**src/rtl/peripheral_responder_apb4_pkg.sv**
```systemverilog
// Shared types and defaults for the APB4 responder model and its register bank.
package peripheral_apb4_responder_pkg;

  typedef enum logic {
    IDLE   = 1'b0,
    ACCESS = 1'b1
  } state_t;

  localparam int DEF_PADDR_SIZE  = 4;
  localparam int DEF_PDATA_SIZE  = 8;
  localparam int DEF_NUM_REGS    = 12;
  localparam int DEF_RESET_VALUE = 0;
  localparam int DEF_CNT_SIZE    = 16;

  function automatic int lane_count(input int data_w);
    return data_w / 8;
  endfunction

endpackage

```
**src/rtl/peripheral_regbank_apb4.sv**
```systemverilog
// Byte-strobed register bank with one write port and one asynchronous read port.
module peripheral_regbank_apb4
  import peripheral_apb4_responder_pkg::*;
#(
  parameter int                      PDATA_SIZE  = DEF_PDATA_SIZE,
  parameter int                      NUM_REGS    = DEF_NUM_REGS,
  parameter int                      IDX_W       = 4,
  parameter logic [PDATA_SIZE-1:0]   RESET_VALUE = '0
) (
  input  logic                              clk,
  input  logic                              rst_n,
  input  logic                              we,
  input  logic [IDX_W-1:0]                  wr_idx,
  input  logic [lane_count(PDATA_SIZE)-1:0] wr_strb,
  input  logic [PDATA_SIZE-1:0]             wr_data,
  input  logic [IDX_W-1:0]                  rd_idx,
  output logic [PDATA_SIZE-1:0]             rd_data
);

  localparam int LANES = lane_count(PDATA_SIZE);

  logic [PDATA_SIZE-1:0] mem [NUM_REGS];

  always_ff @(posedge clk or negedge rst_n) begin
    if (!rst_n) begin
      for (int i = 0; i < NUM_REGS; i++) mem[i] <= RESET_VALUE;
    end else if (we) begin
      for (int b = 0; b < LANES; b++) begin
        if (wr_strb[b]) mem[wr_idx][8*b +: 8] <= wr_data[8*b +: 8];
      end
    end
  end

  // Out-of-range indices read as zero; the responder flags them as errors anyway.
  assign rd_data = (int'(rd_idx) < NUM_REGS) ? mem[rd_idx] : '0;

endmodule

```
**src/rtl/peripheral_responder_apb4.sv**
```systemverilog
// APB4 completer model: register bank, programmable wait states, error injection,
// protocol checker and saturating transfer statistics.
module peripheral_responder_apb4
  import peripheral_apb4_responder_pkg::*;
#(
  parameter int PADDR_SIZE  = DEF_PADDR_SIZE,
  parameter int PDATA_SIZE  = DEF_PDATA_SIZE,
  parameter int NUM_REGS    = DEF_NUM_REGS,
  parameter int RESET_VALUE = DEF_RESET_VALUE,
  parameter int CNT_SIZE    = DEF_CNT_SIZE
) (
  input  logic                              PCLK,
  input  logic                              PRESETn,
  input  logic                              PSEL,
  input  logic                              PENABLE,
  input  logic [PADDR_SIZE-1:0]             PADDR,
  input  logic                              PWRITE,
  input  logic [lane_count(PDATA_SIZE)-1:0] PSTRB,
  input  logic [PDATA_SIZE-1:0]             PWDATA,
  output logic [PDATA_SIZE-1:0]             PRDATA,
  output logic                              PREADY,
  output logic                              PSLVERR,
  input  logic [3:0]                        wait_i,
  input  logic                              err_inject_i,
  output logic                              proto_err_o,
  output logic [CNT_SIZE-1:0]               wr_cnt_o,
  output logic [CNT_SIZE-1:0]               rd_cnt_o,
  output logic [CNT_SIZE-1:0]               err_cnt_o
);

  localparam int LANES = lane_count(PDATA_SIZE);
  localparam int OFS   = $clog2(LANES);
  localparam int IDX_W = PADDR_SIZE - OFS;

  function automatic logic [CNT_SIZE-1:0] sat_inc(input logic [CNT_SIZE-1:0] v);
    return (&v) ? v : v + 1'b1;
  endfunction

  state_t                state_q, state_d;
  logic [PADDR_SIZE-1:0] addr_q;
  logic                  write_q;
  logic [LANES-1:0]      strb_q;
  logic [PDATA_SIZE-1:0] wdata_q;
  logic                  err_q;
  logic [3:0]            wcnt_q;

  logic                  setup_fire, wait_tick, complete, abort;
  logic [IDX_W-1:0]      paddr_idx, addr_idx, rd_idx;
  logic [PDATA_SIZE-1:0] rd_data;
  logic                  setup_err, violation;

  assign paddr_idx = PADDR[PADDR_SIZE-1:OFS];
  assign addr_idx  = addr_q[PADDR_SIZE-1:OFS];
  assign rd_idx    = (state_q == IDLE) ? paddr_idx : addr_idx;
  assign setup_err = err_inject_i | (int'(paddr_idx) >= NUM_REGS);

  always_comb begin
    state_d    = state_q;
    setup_fire = 1'b0;
    wait_tick  = 1'b0;
    complete   = 1'b0;
    abort      = 1'b0;
    case (state_q)
      IDLE: begin
        if (PSEL && !PENABLE) begin
          setup_fire = 1'b1;
          state_d    = ACCESS;
        end
      end
      ACCESS: begin
        if (!PSEL) begin
          abort   = 1'b1;
          state_d = IDLE;
        end else if (PENABLE && PREADY) begin
          complete = 1'b1;
          state_d  = IDLE;
        end else if (PENABLE) begin
          wait_tick = 1'b1;
        end
      end
      default: state_d = IDLE;
    endcase
  end

  // Any field moving after setup, a stray PENABLE, or a strobed read is a violation.
  always_comb begin
    violation = 1'b0;
    if (state_q == IDLE && PENABLE) violation = 1'b1;
    if (setup_fire && !PWRITE && (PSTRB != '0)) violation = 1'b1;
    if (abort) violation = 1'b1;
    if (state_q == ACCESS && PSEL &&
        (!PENABLE || PADDR != addr_q || PWRITE != write_q ||
         PSTRB != strb_q || PWDATA != wdata_q)) violation = 1'b1;
  end

  // Transfer attributes are captured at the setup edge; no reset needed.
  always_ff @(posedge PCLK) begin
    if (setup_fire) begin
      addr_q  <= PADDR;
      write_q <= PWRITE;
      strb_q  <= PSTRB;
      wdata_q <= PWDATA;
    end
  end

  always_ff @(posedge PCLK or negedge PRESETn) begin
    if (!PRESETn) begin
      state_q     <= IDLE;
      PREADY      <= 1'b0;
      PSLVERR     <= 1'b0;
      PRDATA      <= '0;
      err_q       <= 1'b0;
      wcnt_q      <= '0;
      proto_err_o <= 1'b0;
      wr_cnt_o    <= '0;
      rd_cnt_o    <= '0;
      err_cnt_o   <= '0;
    end else begin
      state_q <= state_d;
      if (violation) proto_err_o <= 1'b1;
      if (setup_fire) begin
        wcnt_q <= wait_i;
        err_q  <= setup_err;
        PREADY <= (wait_i == 4'd0);
        if (wait_i == 4'd0) begin
          PSLVERR <= setup_err;
          PRDATA  <= (!setup_err && !PWRITE) ? rd_data : '0;
        end
      end else if (wait_tick) begin
        wcnt_q <= wcnt_q - 4'd1;
        if (wcnt_q == 4'd1) begin
          PREADY  <= 1'b1;
          PSLVERR <= err_q;
          PRDATA  <= (!err_q && !write_q) ? rd_data : '0;
        end
      end else if (complete || abort) begin
        PREADY  <= 1'b0;
        PSLVERR <= 1'b0;
        PRDATA  <= '0;
        if (complete) begin
          if (err_q)        err_cnt_o <= sat_inc(err_cnt_o);
          else if (write_q) wr_cnt_o  <= sat_inc(wr_cnt_o);
          else              rd_cnt_o  <= sat_inc(rd_cnt_o);
        end
      end
    end
  end

  peripheral_regbank_apb4 #(
    .PDATA_SIZE  (PDATA_SIZE),
    .NUM_REGS    (NUM_REGS),
    .IDX_W       (IDX_W),
    .RESET_VALUE (PDATA_SIZE'(RESET_VALUE))
  ) u_regbank (
    .clk     (PCLK),
    .rst_n   (PRESETn),
    .we      (complete && write_q && !err_q),
    .wr_idx  (addr_idx),
    .wr_strb (strb_q),
    .wr_data (wdata_q),
    .rd_idx  (rd_idx),
    .rd_data (rd_data)
  );

endmodule
```
**config.mk**
```make
export PLATFORM = ihp-sg13g2
export DESIGN_NAME = peripheral_responder_apb4
export DESIGN_NICKNAME = d
export VERILOG_FILES = /design/src/rtl/peripheral_responder_apb4_pkg.sv /design/src/rtl/peripheral_regbank_apb4.sv /design/src/rtl/peripheral_responder_apb4.sv
export SDC_FILE = /design/constraint.sdc
export NUM_CORES = 1
export LEC_CHECK = 0
export ABC_AREA = 0
export CORE_MARGIN = 24
export CORE_UTILIZATION = 60
export DETAILED_ROUTE_END_ITERATION = 12
export DONT_BUFFER_PORTS = 1
export PLACE_DENSITY = 0.76
export SLEW_MARGIN = 20
export SYNTH_ARGS = -nofsm -noshare
export SYNTH_HDL_FRONTEND = slang
export SYNTH_SLANG_ARGS = --single-unit
export TNS_END_PERCENT = 1
```
**constraint.sdc**
```tcl
create_clock -name PCLK -period 2.2 [get_ports PCLK]
set_input_delay 0.66 -clock PCLK [delete_from_list [all_inputs] [get_ports PCLK]]
set_output_delay 0.66 -clock PCLK [all_outputs]
set_load 0.05 [all_outputs]
```
==> results.json, run 1 <==
{
  "taps": 0,
  "synthTopCellsByArea": "dfrbpq_1 57%, mux2_1 15%, mux4_1 6.0%, xnor2_1 4.2%, nand4_1 2.3%",
  "drcViolationCount": 0,
  "final_cell_mix": "175 x dfrbpq_1, 124 x mux2_1, 44 x xnor2_1",
  "cp_cell_sequence": "and4_2 -> nand2_1 -> nor4_2 -> nand2_1 -> mux2_1",
  "yosysTopAreaCell": "dfrbpq_1",
  "firstDrtPassIters": 5,
  "total_switching_power_mw": 1.427,
  "setup_tns_ns": 0,
  "rows": 41,
  "design_area_mm2": 0.01660,
  "grt_use_total": 0.08733,
  "die_area_mm2": 0.04276,
  "max_stage_delay_ns": 0.45,
  "max-vdd-ir-drop_uv": 7292,
  "maxSlewViolCount": 0,
  "power.leakage_nw": 626.3,
  "ys_ff_latch": 175,
  "cts-root-buf": "buf_8",
  "die_h_um": 206.8,
  "synth_flop_cell": "dfrbpq_1",
  "avgSynthCellArea_um2": 23.13,
  "syn_area_mm2": 0.01513,
  "cts_setup_buffers": 0,
  "synth_cell_types": 33,
  "wl_per_cell_um": 38.72,
  "dpl-instance-area_mm2": 0.01501,
  "port_buffers": 0,
  "hpwl_mm": 19.84,
  "drv_fanout": 1,
  "comb_power_share": 0.057,
  "start_util": 0.6162,
  "finalWirelength_mm": 27.65,
  "place_congestion": 0.5692,
  "clk_transition_reported_paths_ns": 0.03,
  "fillers": 1019,
  "coreArea_mm2": 0.02455,
  "nNetsFinal": 724,
  "cts_resized": 0,
  "cts_tree": "done",
  "crit_arrival_ns": 2.02,
  "numCtsBuffers": 49,
  "detail-route-antenna-nets": 0,
  "area_growth_pct": 9.728,
  "ys.warnings.count": 1,
  "slew_headroom": 0.8292,
  "cts.sinks": 175,
  "path_common_cell": "nand2_1",
  "outcome": "finished with violations",
  "max_freq_mhz": 563.3,
  "final_util": 0.6761,
  "grt_pass1_vias": 5381,
  "seqPwrFrac": 0.557,
  "crit_required_ns": 2.45,
  "grt_pass1_wl_mm": 41.89,
  "via_per_inst": 7.394,
  "synth_cells": 654,
  "p_per_area_mw_per_mm2": 500.4,
  "fin_crit_ns": 1.775,
  "cp_slowest_cell": "nand2_1",
  "ys_seq_area_frac": 0.5668,
  "start_kind": "flop",
  "drive_gt1_frac": 0.09104,
  "p_clk_frac": 0.386,
  "finalSetupViolCount": 0,
  "clk_latency_ns": 0.37,
  "drt_first_iter_violations": 328,
  "diodes": 0,
  "grt_max_degree": 162,
  "critPathCaptureType": "flop",
  "drv_cap": 0,
  "violations": "fanout limit",
  "num_vias": 5279,
  "finalHoldViolations": 0,
  "power.internal_mw": 6.878,
  "yosysTopAreaCellShare": 0.5668,
  "ctsHtreeMaxLevel": 5,
  "top_level_ports": 82,
  "fin_skew_ns": 0.005857,
  "rsz0062_at_grt": "no",
  "die-width_um": 206.8,
  "fin_crit_sh": 0.8069,
  "final_common_cell": "dfrbpq_1",
  "overflow": 0,
  "clockBufferDepth": 3,
  "path_class": "reg -> reg",
  "min_path_type": "reg -> reg",
  "worstPathMaxFanout": 8,
  "postCtsHoldBufs": 0,
  "antenna_found_initial": 0,
  "swShare": 0.1718,
  "worst_pin_slew_ns": 0.4282
}
[metrics by stage]
| stage | power [mW] | cells | hold slack [ns] | worst slack [ns] |
|---|---|---|---|---|
| 2_1_floorplan | 5.012 | 667 | 0.2679 | 0.3843 |
| 3_3_place_gp | 5.110 | 650 | 0.2782 | 0.2295 |
| 3_5_place_dp | 5.132 | 650 | 0.3091 | 0.1607 |
| 4_1_cts | 8.323 | 714 | 0.3162 | 0.4415 |
| 5_1_grt | 8.514 | 714 | 0.3270 | 0.2752 |
| 6_report | 8.306 | 714 | 0.3159 | 0.4248 |
[worst paths after layout]
| check | cells past startpoint | slack (ns) | startpoint | end |
|---|---|---|---|---|
| setup / recovery | 5 | 0.42 | state_q | u_regbank.mem[81] |
| hold / removal | 1 | 0.32 | u_regbank.mem[82] | u_regbank.mem[82] |
| setup reg to reg | 5 | 0.42 | state_q | u_regbank.mem[81] |
| hold reg to reg | 1 | 0.32 | u_regbank.mem[82] | u_regbank.mem[82] |
| max in group asynchronous | 0 | 1.55 | PRESETn | u_regbank.mem[43] |
| min in group asynchronous | 0 | 0.42 | PRESETn | u_regbank.mem[17] |
[layer usage]
metal | track usage | wire length (um) | vias to the layer above
Metal5 | 0 | 24 | -
Metal4 | 0.0004163 | 814 | 4
Metal3 | 0.1348 | 12260 | 134
Metal2 | 0.2236 | 14550 | 2547
Metal1 | - | - | 2594
[area by class of cell]
class,count,area (um2),area share
multi-input combinational,409,5940,0.3579
clock inverter,15,81.65,0.004919
tie,14,101.6,0.006122
inverter,15,81.65,0.004919
timing repair buffer,37,315.7,0.01902
sequential,175,8573,0.5165
clock buffer,49,1504,0.09062
[worst max-delay path: cells and delay by family (launching register included)]
family | cells | cell delay [ns]
mux | 1 | 0.22
flops | 1 | 0.32
simple gates | 4 | 1.10
[Yosys cell counts (all sizes together), types with 11 or more instances]
master  number
a21oi       14
xor2        11
nand4       32
xnor2       44
nand2       34
o21ai       20
dfrbpq     175
inv         15
mux4        24
mux2       124
nand3       33
buf         54
nor2        17
[logic make-up (layout without fill, tap and decap cells)]
kind of cell,Yosys count,count (layout),share of synthesized area
and+or+nand+nor,164,164,0.1034
AOI/OAI and AO/OA,42,42,0.02734
xor gates and xnor gates,55,55,0.05278
other,1,14,0.0004798
buffers and inverters,69,116,0.04006
DFF,175,175,0.5668
muxes,148,148,0.2092
[registers in the layout, summed over array words and instances (netlist names), 4 cells and up]
register       flops
u_regbank.mem     96
err_cnt_o         16
rd_cnt_o          16
wr_cnt_o          16
PRDATA             8
wdata_q            8
addr_idx           4
wcnt_q             4
[power groups by stage]
stage / sequential (mW) / combinational (mW) / clock, mW
after CTS: 4.63 / 0.472 / 3.22
after global placement: 4.66 / 0.454 / 0
after floorplan: 4.60 / 0.416 / 0
after global routing: 4.64 / 0.508 / 3.37
final: 4.63 / 0.473 / 3.21
after detailed placement: 4.66 / 0.469 / 0
No activity file was read; power rests on OpenSTA's default activity.
==> run 2: changes to the inputs <==
--- a/config.mk
+++ b/config.mk
@@ -5,12 +5,12 @@
 export SDC_FILE = /design/constraint.sdc
 export NUM_CORES = 1
 export LEC_CHECK = 0
-export ABC_AREA = 0
+export ABC_AREA = 1
 export CORE_MARGIN = 24
-export CORE_UTILIZATION = 60
+export CORE_UTILIZATION = 56
 export DETAILED_ROUTE_END_ITERATION = 12
 export DONT_BUFFER_PORTS = 1
-export PLACE_DENSITY = 0.76
+export PLACE_DENSITY = 0.74
 export SLEW_MARGIN = 20
 export SYNTH_ARGS = -nofsm -noshare
 export SYNTH_HDL_FRONTEND = slang
==> constraint.sdc (replaced) <==
create_clock -name PCLK -period 1.6 [get_ports PCLK]
set_input_delay 0.48 -clock PCLK [delete_from_list [all_inputs] [get_ports PCLK]]
set_output_delay 0.48 -clock PCLK [all_outputs]
set_load 0.05 [all_outputs]
==> run 2 against run 1 <==
Effect of this change:
- cell area grew 16%
- global-route usage grew 0.18 points
- via count grew 41%
- fmax grew 8.6%
- final cell count grew 73%
- the run ends with fanout limit, setup timing unresolved
- utilization grew 0.88 points
- largest power group unchanged
- combinational power grew 110%
- first-iteration DRC count grew 28%
- clock-buffer cell count grew 1
- worst setup slack lost 0.46 ns
- sequential power grew 34%
==> results.json, run 2 <==
{
  "rsz0062_at_grt": "yes",
  "crit_required_ns": 1.85,
  "finalSetupViolCount": 14,
  "fin_skew_ns": 0.005690,
  "grt_pass1_wl_mm": 50.10,
  "numCtsBuffers": 49,
  "maxSlewViolCount": 0,
  "ys_ff_latch": 175,
  "yosysTopAreaCellShare": 0.5329,
  "synth_cell_types": 30,
  "avgSynthCellArea_um2": 15.60,
  "crit_arrival_ns": 1.89,
  "port_buffers": 0,
  "power.total_mw": 11.63,
  "syn_area_mm2": 0.01609,
  "diodes": 0,
  "drv_fanout": 1,
  "grt_use_total": 0.08911,
  "violations": "fanout limit, setup timing",
  "clk_transition_reported_paths_ns": 0.03,
  "drcViolationCount": 0,
  "max_freq_mhz": 612.0,
  "finalWirelength_mm": 31.64,
  "grt_max_degree": 162,
  "clockBufferDepth": 3,
  "postCtsHoldBufs": 0,
  "synth_flop_cell": "dfrbpq_1",
  "rows": 44,
  "place_congestion": 0.5060,
  "via_per_inst": 6.043,
  "detail-route-antenna-nets": 0,
  "drv_cap": 0,
  "overflow": 0,
  "p_per_area_mw_per_mm2": 602.6,
  "top_level_ports": 82,
  "ctsHtreeMaxLevel": 5,
  "coreArea_mm2": 0.02818,
  "worstPathMaxFanout": 5,
  "antenna_found_initial": 0,
  "die_area_mm2": 0.04730,
  "cts_tree": "done",
  "slew_headroom": 0.8655,
  "fin_crit_sh": 1.021,
  "start_kind": "flop",
  "ys.warnings.count": 1,
  "setup_ws_ns": -0.03397,
  "drt_first_iter_violations": 421,
  "finalNonFillerCells": 1234,
  "nNetsFinal": 1243,
  "largest_reg_flops": 96,
  "die-width_um": 217.5,
  "critPathCaptureType": "flop",
  "clk_latency_ns": 0.37,
  "ys_seq_area_frac": 0.5329,
  "max-vdd-ir-drop_uv": 7486,
  "cts-root-buf": "buf_8",
  "largest-register": "u_regbank.mem",
  "outcome": "finished with violations",
  "drive_gt1_frac": 0.1548,
  "cts.sinks": 175,
  "start_util": 0.5708,
  "path_class": "reg -> reg",
  "synthTopCellsByArea": "dfrbpq_1 53%, nand2_1 9.2%, o21ai_1 7.0%, nand3_1 5.2%, nand2b_1 4.9%",
  "wl_per_cell_um": 25.64,
  "final_common_cell": "nand2_1",
  "synth.most_common_cell": "nand2_1",
  "worst_pin_slew_ns": 0.3373,
  "taps": 0,
  "synth_cells": 1031,
  "die_h_um": 217.5,
  "yosysTopAreaCell": "dfrbpq_1",
  "num_vias": 7457,
  "synth_common_cells": "205 x nand2_1, 175 x dfrbpq_1, 124 x o21ai_1",
  "min_path_type": "in -> reg",
  "dp.cells": 1163,
  "firstDrtPassIters": 5,
  "fin_crit_ns": 1.634,
  "power.leakage_nw": 686.8,
  "area_growth_pct": 19.99,
  "finalHoldViolations": 0,
  "grt_pass1_vias": 7628,
  "final_cell_mix": "192 x nand2_1, 164 x dfrbpq_1, 124 x o21ai_1",
  "hpwl_mm": 22.87
}
==> run 2: changes by cell type in the layout (fill, tap and decap cells not counted), moves of 27 or more <==
cell / before / now
nand2_1: 34 / 192
mux2_1: 124 / 2
o21ai_1: 20 / 124
nand2b_1: 3 / 87
buf_1: 27 / 108
nand3_1: 33 / 93
inv_1: 30 / 75
a21oi_1: 13 / 51
nand2_2: 0 / 38
buf_4: 0 / 29
xnor2_1: 44 / 17
==> run 2: final timing paths <==
path / to / cells after the start / start / slack, ns
max reg2reg: rd_cnt_o[5] / 12 / rd_cnt_o[0] / -0.03
min reg2reg: u_regbank.mem[67] / 2 / u_regbank.mem[67] / 0.28
min: state_q / 2 / PSEL / 0.21
max in group asynchronous: u_regbank.mem[15] / 0 / PRESETn / 1.20
min in group asynchronous: rd_cnt_o[11] / 0 / PRESETn / 0.22
max: rd_cnt_o[5] / 12 / rd_cnt_o[0] / -0.03
==> run 2: cell families after synthesis <==
logic type,Yosys count,share of synthesized area
AND/OR/NAND/NOR,507,0.2678
XOR/XNOR,35,0.03158
buffers and inverters,118,0.05211
other,1,0.0004512
flip-flops,175,0.5329
AO/OA/AOI/OAI,193,0.1129
multiplexers,2,0.002256
==> run 2: final cells by class <==
class | count | area, um2
Clock inverter | 15 | 81.65
Sequential cell | 175 | 8593
Tie cell | 14 | 101.6
Fill cell | 1322 | 8880
Clock buffer | 50 | 1511
Inverter | 60 | 326.6
Multi-Input combinational cell | 737 | 6730
Timing Repair Buffer | 183 | 1958
==> run 2: repair_timing <==
| action | in CTS | in global routing |
|---|---|---|
| setup endpoints to repair | 19 | 105 |
| setup buffers | 4 | 2 |
| gates resized for setup | 3 | 29 |
| pin swaps | 2 | 17 |
==> run 2: critical path: stages (launching register included) <==
cell and delay (ns):
dfrbpq_2 0.18, nand2_2 0.07, nor3_2 0.11, nand4_1 0.19, nor3_2 0.14, nand4_1 0.20
nor3_2 0.16, nand3_1 0.10, buf_4 0.11, nand2_2 0.05, buf_8 0.09, nand2_1 0.05
nand2_1 0.05
==> run 2: layer usage <==
metal,up-vias,track usage,routed length (um)
Metal2,3421,0.2201,16860
Metal4,4,0.0008319,674
Metal1,3913,-,-
Metal5,-,0,67
Metal3,119,0.1437,14040
==> run 2: per-stage QoR <==
step	utilization	area (um2)	TNS, ns	worst slack (ns)	hold WS (ns)
6_report	0.6849	19300	-0.1604	-0.03397	0.2143
4_1_cts	0.6792	19140	-0.01476	-0.007837	0.1914
3_5_place_dp	0.6211	17500	-8.901	-0.1414	0.2768
3_3_place_gp	0.6211	17500	-7.423	-0.1097	0.2732
2_1_floorplan	-	16200	-14.76	-0.1486	0.2657
5_1_grt	0.6849	19300	-4.757	-0.1399	0.1854
==> run 2: power breakdown <==
| part | total [mW] | switching [mW] | internal (mW) |
|---|---|---|---|
| Combinational | 0.972 | 0.611 | 0.361 |
| Clock | 4.45 | 1.44 | 3.00 |
| Sequential | 6.21 | 0.108 | 6.11 |
| Total | 11.6 | 2.16 | 9.47 |
==> run 3: changes to the inputs <==
--- a/config.mk
+++ b/config.mk
@@ -11,6 +11,7 @@
 export DETAILED_ROUTE_END_ITERATION = 12
 export DONT_BUFFER_PORTS = 1
 export PLACE_DENSITY = 0.74
+export RECOVER_POWER = 50
 export SLEW_MARGIN = 20
 export SYNTH_ARGS = -nofsm -noshare
 export SYNTH_HDL_FRONTEND = slang
==> run 3 against run 2 <==
Effect of this change:
- the flow still finishes with violations (fanout limit, setup timing)
- non-clock buffer count unchanged
- global-route usage unchanged
- combinational power hardly changed
- sequential power barely moved
- worst setup slack gained 0.0077 ns
- critical endpoint unchanged
- flip-flop and latch count unchanged
- sequential share of layout area is essentially flat
- clock skew about the same
- power is essentially flat
==> results.json, run 3 (synthesis gave the netlist of run 2 again) <==
{
  "outcome": "finished with violations",
  "violations": "fanout limit, setup timing",
  "ctsHtreeMaxLevel": 5,
  "wl_per_cell_um": 25.63,
  "cts-root-buf": "buf_8",
  "detail-route-antenna-nets": 0,
  "finalSetupViolCount": 9,
  "final_common_cell": "nand2_1",
  "coreArea_mm2": 0.02818,
  "reg2reg_from": "rd_cnt_o[0]",
  "rsz0062_at_grt": "yes",
  "via_per_inst": 6.039,
  "worstPathMaxFanout": 5,
  "dp.cells": 1163,
  "design_area_mm2": 0.01930,
  "dpl-instance-area_mm2": 0.01750,
  "final_util": 0.6847,
  "fillers": 1322,
  "clockBufferDepth": 3,
  "power.internal_mw": 9.468,
  "drive_gt1_frac": 0.1532,
  "fin_crit_ns": 1.626,
  "min_to": "state_q",
  "seqPwrFrac": 0.534,
  "total_switching_power_mw": 2.160,
  "slew_headroom": 0.8655,
  "die-width_um": 217.5,
  "start_kind": "flop",
  "path_common_cell": "nor3_2",
  "min_path_type": "in -> reg",
  "critPathCaptureType": "flop",
  "hold_start": "PSEL",
  "grt_max_degree": 162,
  "setup_ws_ns": -0.02630,
  "finalWirelength_mm": 31.63,
  "p_per_area_mw_per_mm2": 602.6,
  "reg2reg_to": "rd_cnt_o[5]",
  "largest-register": "u_regbank.mem",
  "die_h_um": 217.5,
  "overflow": 0,
  "clk_latency_ns": 0.37,
  "hpwl_mm": 22.87,
  "fin_crit_sh": 1.016,
  "cp_cell_sequence": "nand2_2 -> nor3_2 -> nand4_1 -> nor3_2 -> nand4_1 -> nor3_2 -> nand3_1 -> buf_4 -> nand2_2 -> buf_8 -> nand2_1 -> nand2_1",
  "cts_tree": "done",
  "clk_transition_reported_paths_ns": 0.03,
  "p_clk_frac": 0.382,
  "drt_first_iter_violations": 422,
  "largest_reg_flops": 96,
  "num_vias": 7452,
  "area_growth_pct": 19.95,
  "max_freq_mhz": 614.9,
  "final_cell_mix": "192 x nand2_1, 165 x dfrbpq_1, 124 x o21ai_1",
  "finalHoldViolations": 0,
  "antenna_found_initial": 0,
  "crit_arrival_ns": 1.88,
  "cp_slowest_cell": "nand4_1",
  "nNetsFinal": 1243,
  "start_util": 0.5708,
  "place_congestion": 0.5060,
  "grt_use_total": 0.08911,
  "max_stage_delay_ns": 0.20,
  "finalNonFillerCells": 1234,
  "port_buffers": 0,
  "max-vdd-ir-drop_uv": 7485,
  "reg2reg_setup_slack_ns": -0.03,
  "power.leakage_nw": 687.1,
  "firstDrtPassIters": 5,
  "fin_skew_ns": 0.005677,
  "top_level_ports": 82,
  "drv_fanout": 1,
  "min_path_cells": 2,
  "worst-r2r-cell-count": 12,
  "grt_pass1_vias": 7628,
  "swShare": 0.1858,
  "power.total_mw": 11.63,
  "die_area_mm2": 0.04730,
  "path_class": "reg -> reg",
  "drcViolationCount": 0,
  "numCtsBuffers": 49,
  "maxSlewViolCount": 0,
  "taps": 0,
  "worst_pin_slew_ns": 0.3373,
  "rows": 44,
  "grt_pass1_wl_mm": 50.10,
  "crit_required_ns": 1.85,
  "comb_power_share": 0.084,
  "cts.sinks": 175,
  "diodes": 0,
  "drv_cap": 0
}
## run 3: cell types whose count changed in the layout (fill, tap and decap cells not counted)
cell | previous run | this run
dfrbpq_1 | 164 | 165
dfrbpq_2 | 11 | 10
nor2_1 | 40 | 41
nor2_2 | 2 | 1
## run 3: area by class of cell
type | count | area [um2] | area share
Multi-Input combinational cell | 737 | 6726 | 0.3486
Tie cell | 14 | 101.6 | 0.005266
Inverter | 60 | 326.6 | 0.01693
Clock inverter | 15 | 81.65 | 0.004231
Timing Repair Buffer | 183 | 1958 | 0.1015
Clock buffer | 50 | 1511 | 0.07833
Sequential cell | 175 | 8591 | 0.4452
## run 3: worst max-delay path by stage
stage	to	startpoint	depth (start not counted)	slack, ns
after detailed placement	u_regbank.mem[85]	PENABLE	9	-0.14
after global routing	rd_cnt_o[9]	rd_cnt_o[0]	12	-0.14
after global placement	u_regbank.mem[19]	PENABLE	12	-0.11
after floorplan	wr_cnt_o[4]	wr_cnt_o[1]	12	-0.15
after CTS	rd_cnt_o[5]	rd_cnt_o[1]	11	-0.008
final	rd_cnt_o[5]	rd_cnt_o[0]	12	-0.03
## run 3: metal layers
metal	part of all wire	vias to the layer above	track usage	routed length, um
Metal2	0.53	3425	0.2201	16870
Metal1	-	3913	-	-
Metal3	0.45	112	0.1437	14080
Metal5	0.0010	-	0	33
Metal4	0.021	2	0.0008319	649
## run 3: power groups by stage
stage | Combinational (mW) | Clock [mW] | Sequential (mW)
after floorplan | 0.559 | 0 | 6.27
after CTS | 0.965 | 4.47 | 6.21
after global routing | 1.07 | 4.67 | 6.23
after detailed placement | 0.959 | 0 | 6.26
final | 0.971 | 4.44 | 6.21
after global placement | 0.945 | 0 | 6.26
## run 3: repair_timing
action                                  CTS  global route
gates cloned                              0             0
resized for setup                         3            29
setup buffers                             4             2
endpoints found under the setup margin   19           105
pin swaps                                 2            17
hold buffers                              0             0
## run 3: metrics by stage
step                      hold slack [ns]   TNS, ns  setup slack (ns)
after floorplan                    0.2657    -14.76           -0.1486
after global placement             0.2732    -7.423           -0.1097
after detailed placement           0.2768    -8.901           -0.1414
after CTS                          0.1914  -0.01476         -0.007837
after global routing               0.1850    -6.896           -0.1399
final                              0.2142  -0.08474          -0.02630
## run 3: worst max-delay path, delay by kind of cell, from the launching register on
| kind | cells | cell delay, ns |
|---|---|---|
| buf+inv | 2 | 0.20 |
| flops | 1 | 0.18 |
| simple gates | 10 | 1.12 |
